<file path="src/rtl/button_debouncer_if.sv">
// Signal bundle between the button debouncer and its neighbours: the divided
// sample timebase and raw buttons going in, clean levels and strobes coming out.
interface button_debouncer_if #(
  parameter int NUM_BTN = 5
);
  logic               sample_clk;
  logic [NUM_BTN-1:0] btn_raw;
  logic [NUM_BTN-1:0] btn_level;
  logic [NUM_BTN-1:0] btn_press;
  logic [NUM_BTN-1:0] btn_release;

  modport master (
    output sample_clk,
    output btn_raw,
    input  btn_level,
    input  btn_press,
    input  btn_release
  );

  modport slave (
    input  sample_clk,
    input  btn_raw,
    output btn_level,
    output btn_press,
    output btn_release
  );
endinterface

</file>
<file path="src/rtl/button_debouncer.sv">
// Debounces the push-buttons against strobes derived from the divided sample clock,
// which is synchronised and edge-detected as data; emits levels and press/release pulses.
module button_debouncer #(
  parameter int NUM_BTN        = 5,
  parameter int STABLE_SAMPLES = 4
) (
  input logic               clkin,
  input logic               reset,
  button_debouncer_if.slave bus
);
  typedef enum logic [1:0] {IDLE_LOW, PEND_HIGH, IDLE_HIGH, PEND_LOW} state_t;

  localparam logic [3:0] STABLE = 4'(STABLE_SAMPLES);

  logic               s1, s2, s3;
  logic               strobe;
  logic [NUM_BTN-1:0] sb_meta, sb;
  state_t             state      [NUM_BTN];
  state_t             state_next [NUM_BTN];
  logic [3:0]         cnt        [NUM_BTN];
  logic [3:0]         cnt_next   [NUM_BTN];
  logic [NUM_BTN-1:0] level_q, press_q, release_q;
  logic [NUM_BTN-1:0] level_next, rise, fall;

  assign strobe = s2 & ~s3;

  // s3 only remembers the previous s2, so a held sample_clk yields a single strobe.
  always_ff @(posedge clkin or posedge reset) begin
    if (reset) begin
      s1      <= 1'b0;
      s2      <= 1'b0;
      s3      <= 1'b0;
      sb_meta <= '0;
      sb      <= '0;
    end else begin
      s1      <= bus.sample_clk;
      s2      <= s1;
      s3      <= s2;
      sb_meta <= bus.btn_raw;
      sb      <= sb_meta;
    end
  end

  always_ff @(posedge clkin or posedge reset) begin
    if (reset) begin
      for (int i = 0; i < NUM_BTN; i++) begin
        state[i] <= IDLE_LOW;
        cnt[i]   <= 4'd0;
      end
      level_q   <= '0;
      press_q   <= '0;
      release_q <= '0;
    end else begin
      for (int i = 0; i < NUM_BTN; i++) begin
        state[i] <= state_next[i];
        cnt[i]   <= cnt_next[i];
      end
      level_q   <= level_next;
      press_q   <= rise;
      release_q <= fall;
    end
  end

  // Each channel only moves on a strobe; a disagreeing sample aborts the pending run.
  always_comb begin
    rise = '0;
    fall = '0;
    for (int i = 0; i < NUM_BTN; i++) begin
      state_next[i] = state[i];
      cnt_next[i]   = cnt[i];
      if (strobe) begin
        case (state[i])
          IDLE_LOW: begin
            if (sb[i]) begin
              if (STABLE == 4'd1) begin
                state_next[i] = IDLE_HIGH;
                rise[i]       = 1'b1;
              end else begin
                state_next[i] = PEND_HIGH;
                cnt_next[i]   = 4'd1;
              end
            end
          end
          PEND_HIGH: begin
            if (sb[i]) begin
              if (cnt[i] + 4'd1 == STABLE) begin
                state_next[i] = IDLE_HIGH;
                cnt_next[i]   = 4'd0;
                rise[i]       = 1'b1;
              end else begin
                cnt_next[i] = cnt[i] + 4'd1;
              end
            end else begin
              state_next[i] = IDLE_LOW;
              cnt_next[i]   = 4'd0;
            end
          end
          IDLE_HIGH: begin
            if (!sb[i]) begin
              if (STABLE == 4'd1) begin
                state_next[i] = IDLE_LOW;
                fall[i]       = 1'b1;
              end else begin
                state_next[i] = PEND_LOW;
                cnt_next[i]   = 4'd1;
              end
            end
          end
          PEND_LOW: begin
            if (!sb[i]) begin
              if (cnt[i] + 4'd1 == STABLE) begin
                state_next[i] = IDLE_LOW;
                cnt_next[i]   = 4'd0;
                fall[i]       = 1'b1;
              end else begin
                cnt_next[i] = cnt[i] + 4'd1;
              end
            end else begin
              state_next[i] = IDLE_HIGH;
              cnt_next[i]   = 4'd0;
            end
          end
          default: begin
            state_next[i] = IDLE_LOW;
            cnt_next[i]   = 4'd0;
          end
        endcase
      end
    end
    level_next = (level_q | rise) & ~fall;
  end

  assign bus.btn_level   = level_q;
  assign bus.btn_press   = press_q;
  assign bus.btn_release = release_q;
endmodule
</file>
<file path="src/flat_wrapper.sv">
// flat-port wrapper written by rule: the top's interface ports become plain ports
module button_debouncer_flat 
#(
  parameter int NUM_BTN        = 5,
  parameter int STABLE_SAMPLES = 4
)
  (clkin, reset, bus_sample_clk, bus_btn_raw, bus_btn_level, bus_btn_press, bus_btn_release);
  button_debouncer_if #(.NUM_BTN(NUM_BTN)) bus_i ();
  input logic clkin;
  input logic reset;
  input wire logic [$bits(bus_i.sample_clk)-1:0] bus_sample_clk;
  input wire logic [$bits(bus_i.btn_raw)-1:0] bus_btn_raw;
  output wire logic [$bits(bus_i.btn_level)-1:0] bus_btn_level;
  output wire logic [$bits(bus_i.btn_press)-1:0] bus_btn_press;
  output wire logic [$bits(bus_i.btn_release)-1:0] bus_btn_release;
  assign bus_i.sample_clk = bus_sample_clk;
  assign bus_i.btn_raw = bus_btn_raw;
  assign bus_btn_level = bus_i.btn_level;
  assign bus_btn_press = bus_i.btn_press;
  assign bus_btn_release = bus_i.btn_release;
  button_debouncer #(.NUM_BTN(NUM_BTN), .STABLE_SAMPLES(STABLE_SAMPLES)) u_core (.clkin(clkin), .reset(reset), .bus(bus_i));
endmodule
</file>
<file path="config.mk">
export PLATFORM = ihp-sg13g2
export DESIGN_NAME = button_debouncer_flat
export DESIGN_NICKNAME = d
export VERILOG_FILES = /design/src/rtl/button_debouncer_if.sv /design/src/rtl/button_debouncer.sv /design/src/flat_wrapper.sv
export SDC_FILE = /design/constraint.sdc
export NUM_CORES = 1
export LEC_CHECK = 0
export ABC_CLOCK_PERIOD_IN_PS = 3550
export BUFFER_PORTS_ARGS = -buffer_cell sg13g2_buf_2
export CAP_MARGIN = 20
export CORE_MARGIN = 25
export CORE_UTILIZATION = 37
export CTS_BUF_LIST = sg13g2_buf_4 sg13g2_buf_8 sg13g2_buf_16
export DETAILED_ROUTE_END_ITERATION = 7
export PLACE_DENSITY_LB_ADDON = 0.25
export SETUP_SLACK_MARGIN = 0.1
export SLEW_MARGIN = 20
export SYNTH_ARGS = -nofsm -noshare
export SYNTH_HDL_FRONTEND = slang
export SYNTH_SLANG_ARGS = --single-unit
</file>
<file path="constraint.sdc">
create_clock -name clkin -period 3.55 [get_ports clkin]
set_clock_uncertainty 0.05 [all_clocks]
set_input_delay 0.5325 -clock clkin [delete_from_list [all_inputs] [get_ports clkin]]
set_output_delay 0.5325 -clock clkin [all_outputs]
set_load 0.02 [all_outputs]
</file>
==> results.sh, run 1 <==
export IMPL_path_cells="buf_2"
export IMPL_syn_to_final_growth_pct=22.5
export IMPL_hold_buffers=0
export IMPL_cp_top_family="flip-flops"
export IMPL_finalCritPeriodShare=0.382
export IMPL_ys_types=23
export IMPL_final_util=0.477
export IMPL_tns_ns=0
export IMPL_grt_overflow_total=0
export IMPL_routed_wl_um=6460
export IMPL_crit_type="reg -> out"
export IMPL_swShare=0.191
export IMPL_worst_slew_pin_slew_ns=0.324
export IMPL_finalSetupViolCount=0
export IMPL_p_comb_frac=0.080
export IMPL_drc=0
export IMPL_ios=23
export IMPL_fin_crit_ns=1.35
export IMPL_dp_cells=284
export IMPL_clock_fmax_mhz=738
export IMPL_grtUsagemetal2=0.0970
export IMPL_path_max_fanout=3
export IMPL_power_leakage_nw=418
export IMPL_core_area_sq_um=11700
export IMPL_endpoint_kind="output port"
export IMPL_power_density_nw_per_um2=390
export IMPL_post_cts_repair_setup_buffers=0
export IMPL_maxSlewViolCount=0
export IMPL_start_util=0.389
export IMPL_vias=1824
export IMPL_ir_drop_mv=3.13
export IMPL_placed_cell_area_sq_um=4800
export IMPL_nNetsFinal=311
export IMPL_postCtsResizedCells=0
export IMPL_grt_pass1_wl_um=10700
export IMPL_arrival_ns=0.77
export IMPL_metal4_usage=0
export IMPL_path_clk_slew_ns=0.03
export IMPL_drv_fanout=1
export IMPL_cpPeakStageDelay_ns=0.20
export IMPL_drive_gt1_frac=0.134
export IMPL_synth_ff_latch_count=58
export IMPL_die_y_um=161
export IMPL_postRouteAntennaNets=0
export IMPL_syn_nets=261
export IMPL_num_antenna_cells=0
export IMPL_cts_tree="built"
export IMPL_yosysWarnings=1
export IMPL_cts_max_level=4
export IMPL_cpMaxStageDelayCell="dfrbpq_1"
export IMPL_track_usage=0.0378
export IMPL_die_area_sq_um=25900
export IMPL_worst_setup_path_start_kind="flip-flop"
export IMPL_taps=0
export IMPL_rsz0062_at_grt="no"
export IMPL_metal3_usage=0.0584
export IMPL_synth_ff_type="dfrbpq_1"
export IMPL_numCtsBuffers=17
export IMPL_hold_viol=0
export IMPL_portBuffers=22
export IMPL_viasPerCell=5.94
export IMPL_cts_buffer_depth=2
export IMPL_drt_iter0_markers=91
export IMPL_pwr_share_seq=0.493
export IMPL_wl_per_cell_um=21.0
export IMPL_slew_limit_headroom=0.871
export IMPL_clkLatencyLatePin_ns=0.45
export IMPL_antenna_found_initial=0
export IMPL_yosysTopAreaCell="dfrbpq_1"
export IMPL_maxCapViolCount=0
export IMPL_final_common_cell="dfrbpq_1"
export IMPL_dpl_hpwl_um=4550
export IMPL_die_w_um=161
export IMPL_internal_power_mw=1.76
export IMPL_mostFrequentLayoutCells="58 x dfrbpq_1, 43 x nand2_1, 38 x o21ai_1"
export IMPL_clock_root_buffer="buf_4"
export IMPL_final_area_sq_um=5570
export IMPL_gp_congestion=0.475
export IMPL_nFillCells=683
export IMPL_required_ns=2.97
export IMPL_grt_pass1_vias=1782
export IMPL_p_sw_mw=0.415
export IMPL_syn_area_per_cell_sq_um=18.0
export IMPL_syn_inst=253
export IMPL_syn_area_sq_um=4550
export IMPL_violations="max-fanout violations"
export IMPL_outcome="finished, violations left"
export IMPL_power_share_clock=0.427
export IMPL_synth_top_area_frac=0.625
export IMPL_rows=28
export IMPL_crit_buf_inv=1
export IMPL_worstHoldPathType="in -> reg"
export IMPL_grt_max_degree=17
export IMPL_drt_pass1_iterations=4
export IMPL_synth_seq_area_share=0.625
export IMPL_cts_sinks=58
export IMPL_final_cells=307
export IMPL_top_usage_layer="Metal2"
export IMPL_synth_area_top_cells="dfrbpq_1 62%, o21ai_1 7.6%, nand2_1 6.9%"
## per-layer routing
| metal | wire length, um | up-vias |
|---|---|---|
| Metal1 | - | 1015 |
| Metal2 | 3620 | 787 |
| Metal3 | 2730 | 22 |
| Metal4 | 105 | 0 |
| Metal5 | 0 | - |
## cells in the mapped netlist, types with 2 or more instances
cell	n
dfrbpq_1	58
nand2_1	43
o21ai_1	38
inv_1	22
nor3_1	20
a21oi_1	16
nand3_1	8
nand3b_1	8
a22oi_1	5
nor2_1	5
xor2_1	5
and2_1	4
nand2b_1	4
buf_1	3
nor2b_1	3
nand4_1	2
nor4_1	2
or3_1	2
## final timing paths
kind / startpoint / endpoint / slack (ns) / cells after the start
worst max register to register: u_core.s2 / u_core.bus.btn_level[4] / 2.31 / 5
worst max-delay path: u_core.bus.btn_level[0] / bus_btn_level[0] / 2.20 / 1
min in group asynchronous: reset / u_core.sb_meta[3] / 0.28 / 2
worst min-delay path: bus_btn_raw[0] / u_core.sb_meta[0] / 0.11 / 1
max in group asynchronous: reset / u_core.cnt[3] / 2.43 / 5
worst min register to register: u_core.sb_meta[0] / u_core.sb[0] / 0.14 / 0
## state kept, by name (all words and copies together) (netlist names)
register / flops
u_core.state: 10
u_core.s3: 1
u_core.s2: 1
u_core.bus.btn_press: 5
u_core.sb: 5
u_core.bus.btn_release: 5
u_core.sb_meta: 5
u_core.bus.btn_level: 5
u_core.cnt: 20
u_core.s1: 1
## kinds of logic (layout without fill, tap and decap cells)
logic type	after synthesis	in the layout	synth area share
DFF	58	58	0.625
buffers and inverters	26	80	0.0363
xor gates and xnor gates	5	5	0.0160
AOI/OAI and AO/OA	59	59	0.120
and+or+nand+nor	105	105	0.203
## through the flow
| step | power [mW] | setup WS, ns | hold WS [ns] |
|---|---|---|---|
| after floorplan | 1.20 | 1.74 | 0.134 |
| after global placement | 1.25 | 1.97 | 0.134 |
| after detailed placement | 1.25 | 1.95 | 0.134 |
| after CTS | 2.19 | 2.18 | 0.0974 |
| after global routing | 2.27 | 2.12 | 0.0574 |
| final | 2.17 | 2.20 | 0.114 |
## cell type report
cell class | count | area (sq um) | area share
clock buffers | 17 | 740 | 0.133
clock inverters | 6 | 32.7 | 0.00586
inverters | 22 | 120 | 0.0215
flip-flops and latches | 58 | 2840 | 0.510
multi-input cells | 169 | 1540 | 0.277
repair buffers | 35 | 294 | 0.0528
## power by group through the flow
| stage | clock network [mW] | logic (mW) | registers [mW] |
|---|---|---|---|
| after CTS | 0.947 | 0.175 | 1.07 |
| after floorplan | 0 | 0.137 | 1.06 |
| after detailed placement | 0 | 0.174 | 1.08 |
| final | 0.928 | 0.175 | 1.07 |
| after global routing | 0.982 | 0.202 | 1.09 |
| after global placement | 0 | 0.171 | 1.08 |
Note: power is estimated with default switching activity, not from simulation.
==> run 2, diff against run 1 <==
Settings changed: ABC_CLOCK_PERIOD_IN_PS 3550 to 1400.
Clock period 3.55 ns to 1.4 ns, I/O delays scaled along.
==> run 2 against run 1 <==
- the run still ends with max-fanout violations unresolved
- largest power group unchanged
- global-route usage rose by 0.13 points
- critical path depth rose by 3
- non-clock buffer count rose by 14
- critical path type is now reg -> reg
- count of clock-buffer cells in the layout did not move
- highest routed layer unchanged
- critical endpoint is now u_core.bus.btn_level[2]
- via count rose by 0.77%
==> results.sh, run 2 (synthesis gave the netlist of run 1 again) <==
export IMPL_grt_overflow_total=0
export IMPL_postRouteAntennaNets=0
export IMPL_path_clk_slew_ns=0.03
export IMPL_die_y_um=161
export IMPL_grt_max_degree=17
export IMPL_routed_wl_um=6640
export IMPL_power_share_clock=0.426
export IMPL_core_area_sq_um=11700
export IMPL_syn_to_final_growth_pct=26.6
export IMPL_dpl_hpwl_um=4860
export IMPL_cp_top_family="simple AND/OR/NAND/NOR gates"
export IMPL_numCtsBuffers=17
export IMPL_reg2reg_slack_ns=0.28
export IMPL_cts_tree="built"
export IMPL_cts_buffer_depth=2
export IMPL_grt_pass1_wl_um=11300
export IMPL_pwr_share_seq=0.490
export IMPL_clkLatencyLatePin_ns=0.45
export IMPL_worstHoldPathType="reg -> reg"
export IMPL_p_comb_frac=0.084
export IMPL_ir_drop_mv=13.3
export IMPL_postCtsResizedCells=0
export IMPL_fin_crit_ns=1.12
export IMPL_final_common_cell="dfrbpq_1"
export IMPL_wl_per_cell_um=20.7
export IMPL_finalCritPeriodShare=0.802
export IMPL_antenna_found_initial=0
export IMPL_arrival_ns=1.39
export IMPL_vias=1838
export IMPL_worst_setup_path_start_kind="flip-flop"
export IMPL_drt_pass1_iterations=6
export IMPL_violations="max-fanout violations"
export IMPL_path_cells="nor2b_2, nand4_1, or2_1, a22oi_1"
export IMPL_viasPerCell=5.73
export IMPL_cpMaxStageDelayCell="nand4_1"
export IMPL_required_ns=1.67
export IMPL_portBuffers=22
export IMPL_nNetsFinal=325
export IMPL_drive_gt1_frac=0.143
export IMPL_largest_reg_flops=20
export IMPL_maxSlewViolCount=0
export IMPL_taps=0
export IMPL_dp_cells=291
export IMPL_drv_fanout=1
export IMPL_worst_slew_pin_slew_ns=0.323
export IMPL_track_usage=0.0391
export IMPL_ios=23
export IMPL_swShare=0.191
export IMPL_grt_pass1_vias=1875
export IMPL_hold_viol=0
export IMPL_maxCapViolCount=0
export IMPL_endpoint_kind="flip-flop"
export IMPL_crit_type="reg -> reg"
export IMPL_num_antenna_cells=0
export IMPL_top_register="u_core.cnt"
export IMPL_crit_buf_inv=0
export IMPL_final_cells=321
export IMPL_clock_root_buffer="buf_4"
export IMPL_die_w_um=161
export IMPL_power_density_nw_per_um2=961
export IMPL_die_area_sq_um=25900
export IMPL_clock_fmax_mhz=891
export IMPL_drc=0
export IMPL_start_util=0.389
export IMPL_cpPeakStageDelay_ns=0.28
export IMPL_cts_sinks=58
export IMPL_internal_power_mw=4.48
export IMPL_largestRegisters="u_core.cnt (20), u_core.state (10)"
export IMPL_path_max_fanout=7
export IMPL_finalSetupViolCount=0
export IMPL_post_cts_repair_setup_buffers=0
export IMPL_rows=28
export IMPL_p_sw_mw=1.06
export IMPL_mostFrequentLayoutCells="58 x dfrbpq_1, 43 x nand2_1, 38 x o21ai_1"
export IMPL_drt_iter0_markers=98
export IMPL_tns_ns=0
export IMPL_slew_limit_headroom=0.871
export IMPL_cts_max_level=4
export IMPL_rsz0062_at_grt="no"
export IMPL_hold_buffers=7
export IMPL_power_leakage_nw=410
export IMPL_gp_congestion=0.476
export IMPL_outcome="finished, violations left"
-- run 2: cell count changes in the layout (fill, tap and decap cells not counted), sizes merged --
| cell | delta |
|---|---|
| buf | +7 |
| dlygate4sd3 | +7 |
-- run 2: final timing paths --
check                                  startpoint  cells past startpoint                      end
worst max register to register          u_core.s2                      4  u_core.bus.btn_level[2]
min in group asynchronous                   reset                      3            u_core.cnt[6]
max in group asynchronous                   reset                      5            u_core.cnt[0]
worst max-delay path                    u_core.s2                      4  u_core.bus.btn_level[2]
worst min-delay path            u_core.sb_meta[2]                      0             u_core.sb[2]
worst min register to register  u_core.sb_meta[2]                      0             u_core.sb[2]
-- run 2: per-layer routing --
layer / routed length [um] / part of all wire / track usage
Metal2: 3900 / 0.59 / 0.107
Metal3: 2660 / 0.40 / 0.0543
Metal4: 78 / 0.012 / 0.00104
Metal5: 0 / 0 / 0
-- run 2: metrics by stage --
stage	instance area, sq um	util	hold slack, ns	worst slack, ns	power, mW
5_1_grt	5760	0.493	0.135	0.154	5.76
3_3_place_gp	4870	0.417	0.134	0.330	3.18
3_5_place_dp	4870	0.417	0.136	0.262	3.19
2_1_floorplan	4550	-	0.134	0.432	3.04
4_1_cts	5760	0.493	0.145	0.255	5.58
6_report	5760	0.493	0.144	0.278	5.53
-- run 2: power by group through the flow --
stage,logic (mW),registers (mW),clock network (mW)
2_1_floorplan,0.346,2.70,0
3_3_place_gp,0.444,2.73,0
3_5_place_dp,0.452,2.74,0
4_1_cts,0.471,2.72,2.40
5_1_grt,0.533,2.75,2.48
6_report,0.467,2.71,2.36
-- run 2: cell type report --
cell class                      count  area [sq um]
Clock buffer                       17           740
Clock inverter                      6          32.7
Fill cell                         662          5930
Inverter                           22           122
Multi-Input combinational cell    169          1540
Sequential cell                    58          2840
Timing Repair Buffer               49           481
==> run 3, diff against run 2 <==
Settings changed: ABC_CLOCK_PERIOD_IN_PS 1400 to 1000.
Clock period 1.4 ns to 1 ns, I/O delays scaled along.
==> run 3 against run 2 <==
- the flow still finishes with violations (max-fanout violations)
- combinational power grew 110%
- first-iteration DRC count grew 23%
- total power rose by 46%
- maximum frequency grew 16%
- critical path depth rose by 3
- non-clock buffer count up 41
- worst setup slack got worse by 0.24 ns
- sequential share of layout area shrank 6.5 points
- register-to-register slack worse by 0.24 ns
==> results.sh, run 3 (synthesis gave the netlist of run 1 again) <==
export IMPL_worstHoldPathType="in -> reg"
export IMPL_drc=0
export IMPL_routed_wl_um=7520
export IMPL_cp_top_family="buffers and inverters"
export IMPL_ir_drop_mv=16.5
export IMPL_syn_to_final_growth_pct=47.9
export IMPL_swShare=0.201
export IMPL_viasPerCell=5.59
export IMPL_worst_setup_path_start_kind="flip-flop"
export IMPL_cpPeakStageDelay_ns=0.19
export IMPL_cts_tree="built"
export IMPL_cts_sinks=58
export IMPL_arrival_ns=1.24
export IMPL_die_w_um=161
export IMPL_wl_per_cell_um=20.8
export IMPL_taps=0
export IMPL_fin_crit_ns=0.965
export IMPL_pwr_share_seq=0.465
export IMPL_drv_fanout=1
export IMPL_clock_root_buffer="buf_4"
export IMPL_power_density_nw_per_um2=1200
export IMPL_worst_slew_pin_slew_ns=0.329
export IMPL_violations="max-fanout violations"
export IMPL_drive_gt1_frac=0.331
export IMPL_mostFrequentLayoutCells="38 x nand2_1, 38 x o21ai_1, 36 x buf_1, 36 x dfrbpq_1, 27 x inv_1"
export IMPL_slew_limit_headroom=0.869
export IMPL_finalCritPeriodShare=0.965
export IMPL_path_max_fanout=7
export IMPL_internal_power_mw=6.46
export IMPL_path_clk_slew_ns=0.03
export IMPL_fin_hold_ws_ns=0.104
export IMPL_crit_type="reg -> reg"
export IMPL_power_leakage_nw=379
export IMPL_ios=23
export IMPL_largest_reg_flops=20
export IMPL_die_area_sq_um=25900
export IMPL_postRouteAntennaNets=0
export IMPL_dpl_hpwl_um=4830
export IMPL_p_sw_mw=1.63
export IMPL_power_share_clock=0.411
export IMPL_rsz0062_at_grt="yes"
export IMPL_clock_fmax_mhz=1040
export IMPL_grt_pass1_wl_um=11800
export IMPL_nNetsFinal=366
export IMPL_outcome="finished, violations left"
export IMPL_core_area_sq_um=11700
export IMPL_cpMaxStageDelayCell="dfrbpq_2"
export IMPL_final_cells=362
export IMPL_drt_iter0_markers=121
export IMPL_dp_cells=306
export IMPL_numCtsBuffers=17
export IMPL_p_comb_frac=0.124
export IMPL_top_register="u_core.cnt"
export IMPL_maxCapViolCount=0
export IMPL_cts_buffer_depth=2
export IMPL_largestRegisters="u_core.cnt (20), u_core.state (10)"
export IMPL_required_ns=1.28
export IMPL_drt_pass1_iterations=4
export IMPL_grt_pass1_vias=2056
export IMPL_vias=2024
export IMPL_hold_viol=0
export IMPL_antenna_found_initial=0
export IMPL_grt_overflow_total=0
export IMPL_gp_congestion=0.471
export IMPL_maxSlewViolCount=0
export IMPL_start_util=0.389
export IMPL_path_cells="nand2b_1, buf_2, buf_8, buf_16, nor2_2, a22oi_1, o21ai_1"
export IMPL_clkLatencyLatePin_ns=0.45
export IMPL_rows=28
export IMPL_track_usage=0.0409
export IMPL_finalSetupViolCount=0
export IMPL_num_antenna_cells=0
export IMPL_crit_buf_inv=3
export IMPL_endpoint_kind="flip-flop"
export IMPL_die_y_um=161
export IMPL_grt_max_degree=17
export IMPL_portBuffers=22
export IMPL_cts_max_level=4
run 3: cell count changes in the layout (fill, tap and decap cells not counted), moves of 5 or more:
cell      previous run  this run
nor3_1              20         5
nor3_2               1        16
dfrbpq_2             0        22
a21oi_1             16        10
buf_1               16        36
dfrbpq_1            58        36
buf_8                1        21
nand2_2              0         5
nand2_1             43        38
a21oi_2              0         6
run 3: power by group through the flow:
| stage | registers, mW | logic (mW) | clock network [mW] |
|---|---|---|---|
| after global routing | 3.79 | 1.13 | 3.49 |
| after floorplan | 3.77 | 0.486 | 0 |
| after global placement | 3.74 | 0.767 | 0 |
| after detailed placement | 3.76 | 0.770 | 0 |
| final | 3.76 | 0.999 | 3.33 |
| after CTS | 3.74 | 0.879 | 3.37 |
run 3: metal layers:
layer / wire (um) / global-route usage / part of all wire / vias to the layer above
Metal5: 0 / 0 / 0 / -
Metal4: 76 / 0 / 0.010 / 0
Metal3: 2800 / 0.0585 / 0.37 / 28
Metal2: 4650 / 0.111 / 0.62 / 863
Metal1: - / - / - / 1133
run 3: final cells by class:
class / instances / area (sq um)
fill: 581 / 4960
sequential: 58 / 2880
multi-input combinational: 169 / 1730
timing repair buffer: 90 / 1220
clock buffer: 17 / 740
inverter: 22 / 125
clock inverter: 6 / 32.7
run 3: metrics by stage:
stage / worst slack [ns] / TNS, ns / cell area [sq um] / utilization / total power [mW]
after CTS: 0.0459 / 0 / 6350 / 0.544 / 7.99
after global placement: 0.0308 / 0 / 5000 / 0.428 / 4.51
after floorplan: 0.0449 / 0 / 4550 / - / 4.26
after detailed placement: -0.0210 / -0.0383 / 5000 / 0.428 / 4.53
after global routing: -0.0326 / -0.0716 / 6730 / 0.576 / 8.41
final: 0.0351 / 0 / 6730 / 0.576 / 8.09
run 3: path summary, 6_finish.rpt:
check                           slack (ns)  depth (start not counted)                end               from
max in group asynchronous             0.36                          4     u_core.cnt[18]              reset
worst max-delay path                  0.04                          7      u_core.cnt[2]          u_core.s3
worst min register to register        0.14                          0       u_core.sb[1]  u_core.sb_meta[1]
worst max register to register        0.04                          7      u_core.cnt[2]          u_core.s3
min in group asynchronous             0.25                          3  u_core.sb_meta[2]              reset
worst min-delay path                  0.10                          2  u_core.sb_meta[3]     bus_btn_raw[3]
run 3: what timing repair did:
item                                   CTS  global route
setup endpoints to repair               40            53
pin swaps                               21            26
hold buffers                             7             0
resized for setup                       47            50
endpoints found under the hold margin   16             0
setup buffers                           16            10
run 3: worst reg2reg max path: stages (launching register included):
cell      delay [ns]
dfrbpq_2        0.19
nand2b_1        0.09
buf_2           0.10
buf_8           0.09
buf_16          0.08
nor2_2          0.08
a22oi_1         0.08
o21ai_1         0.09
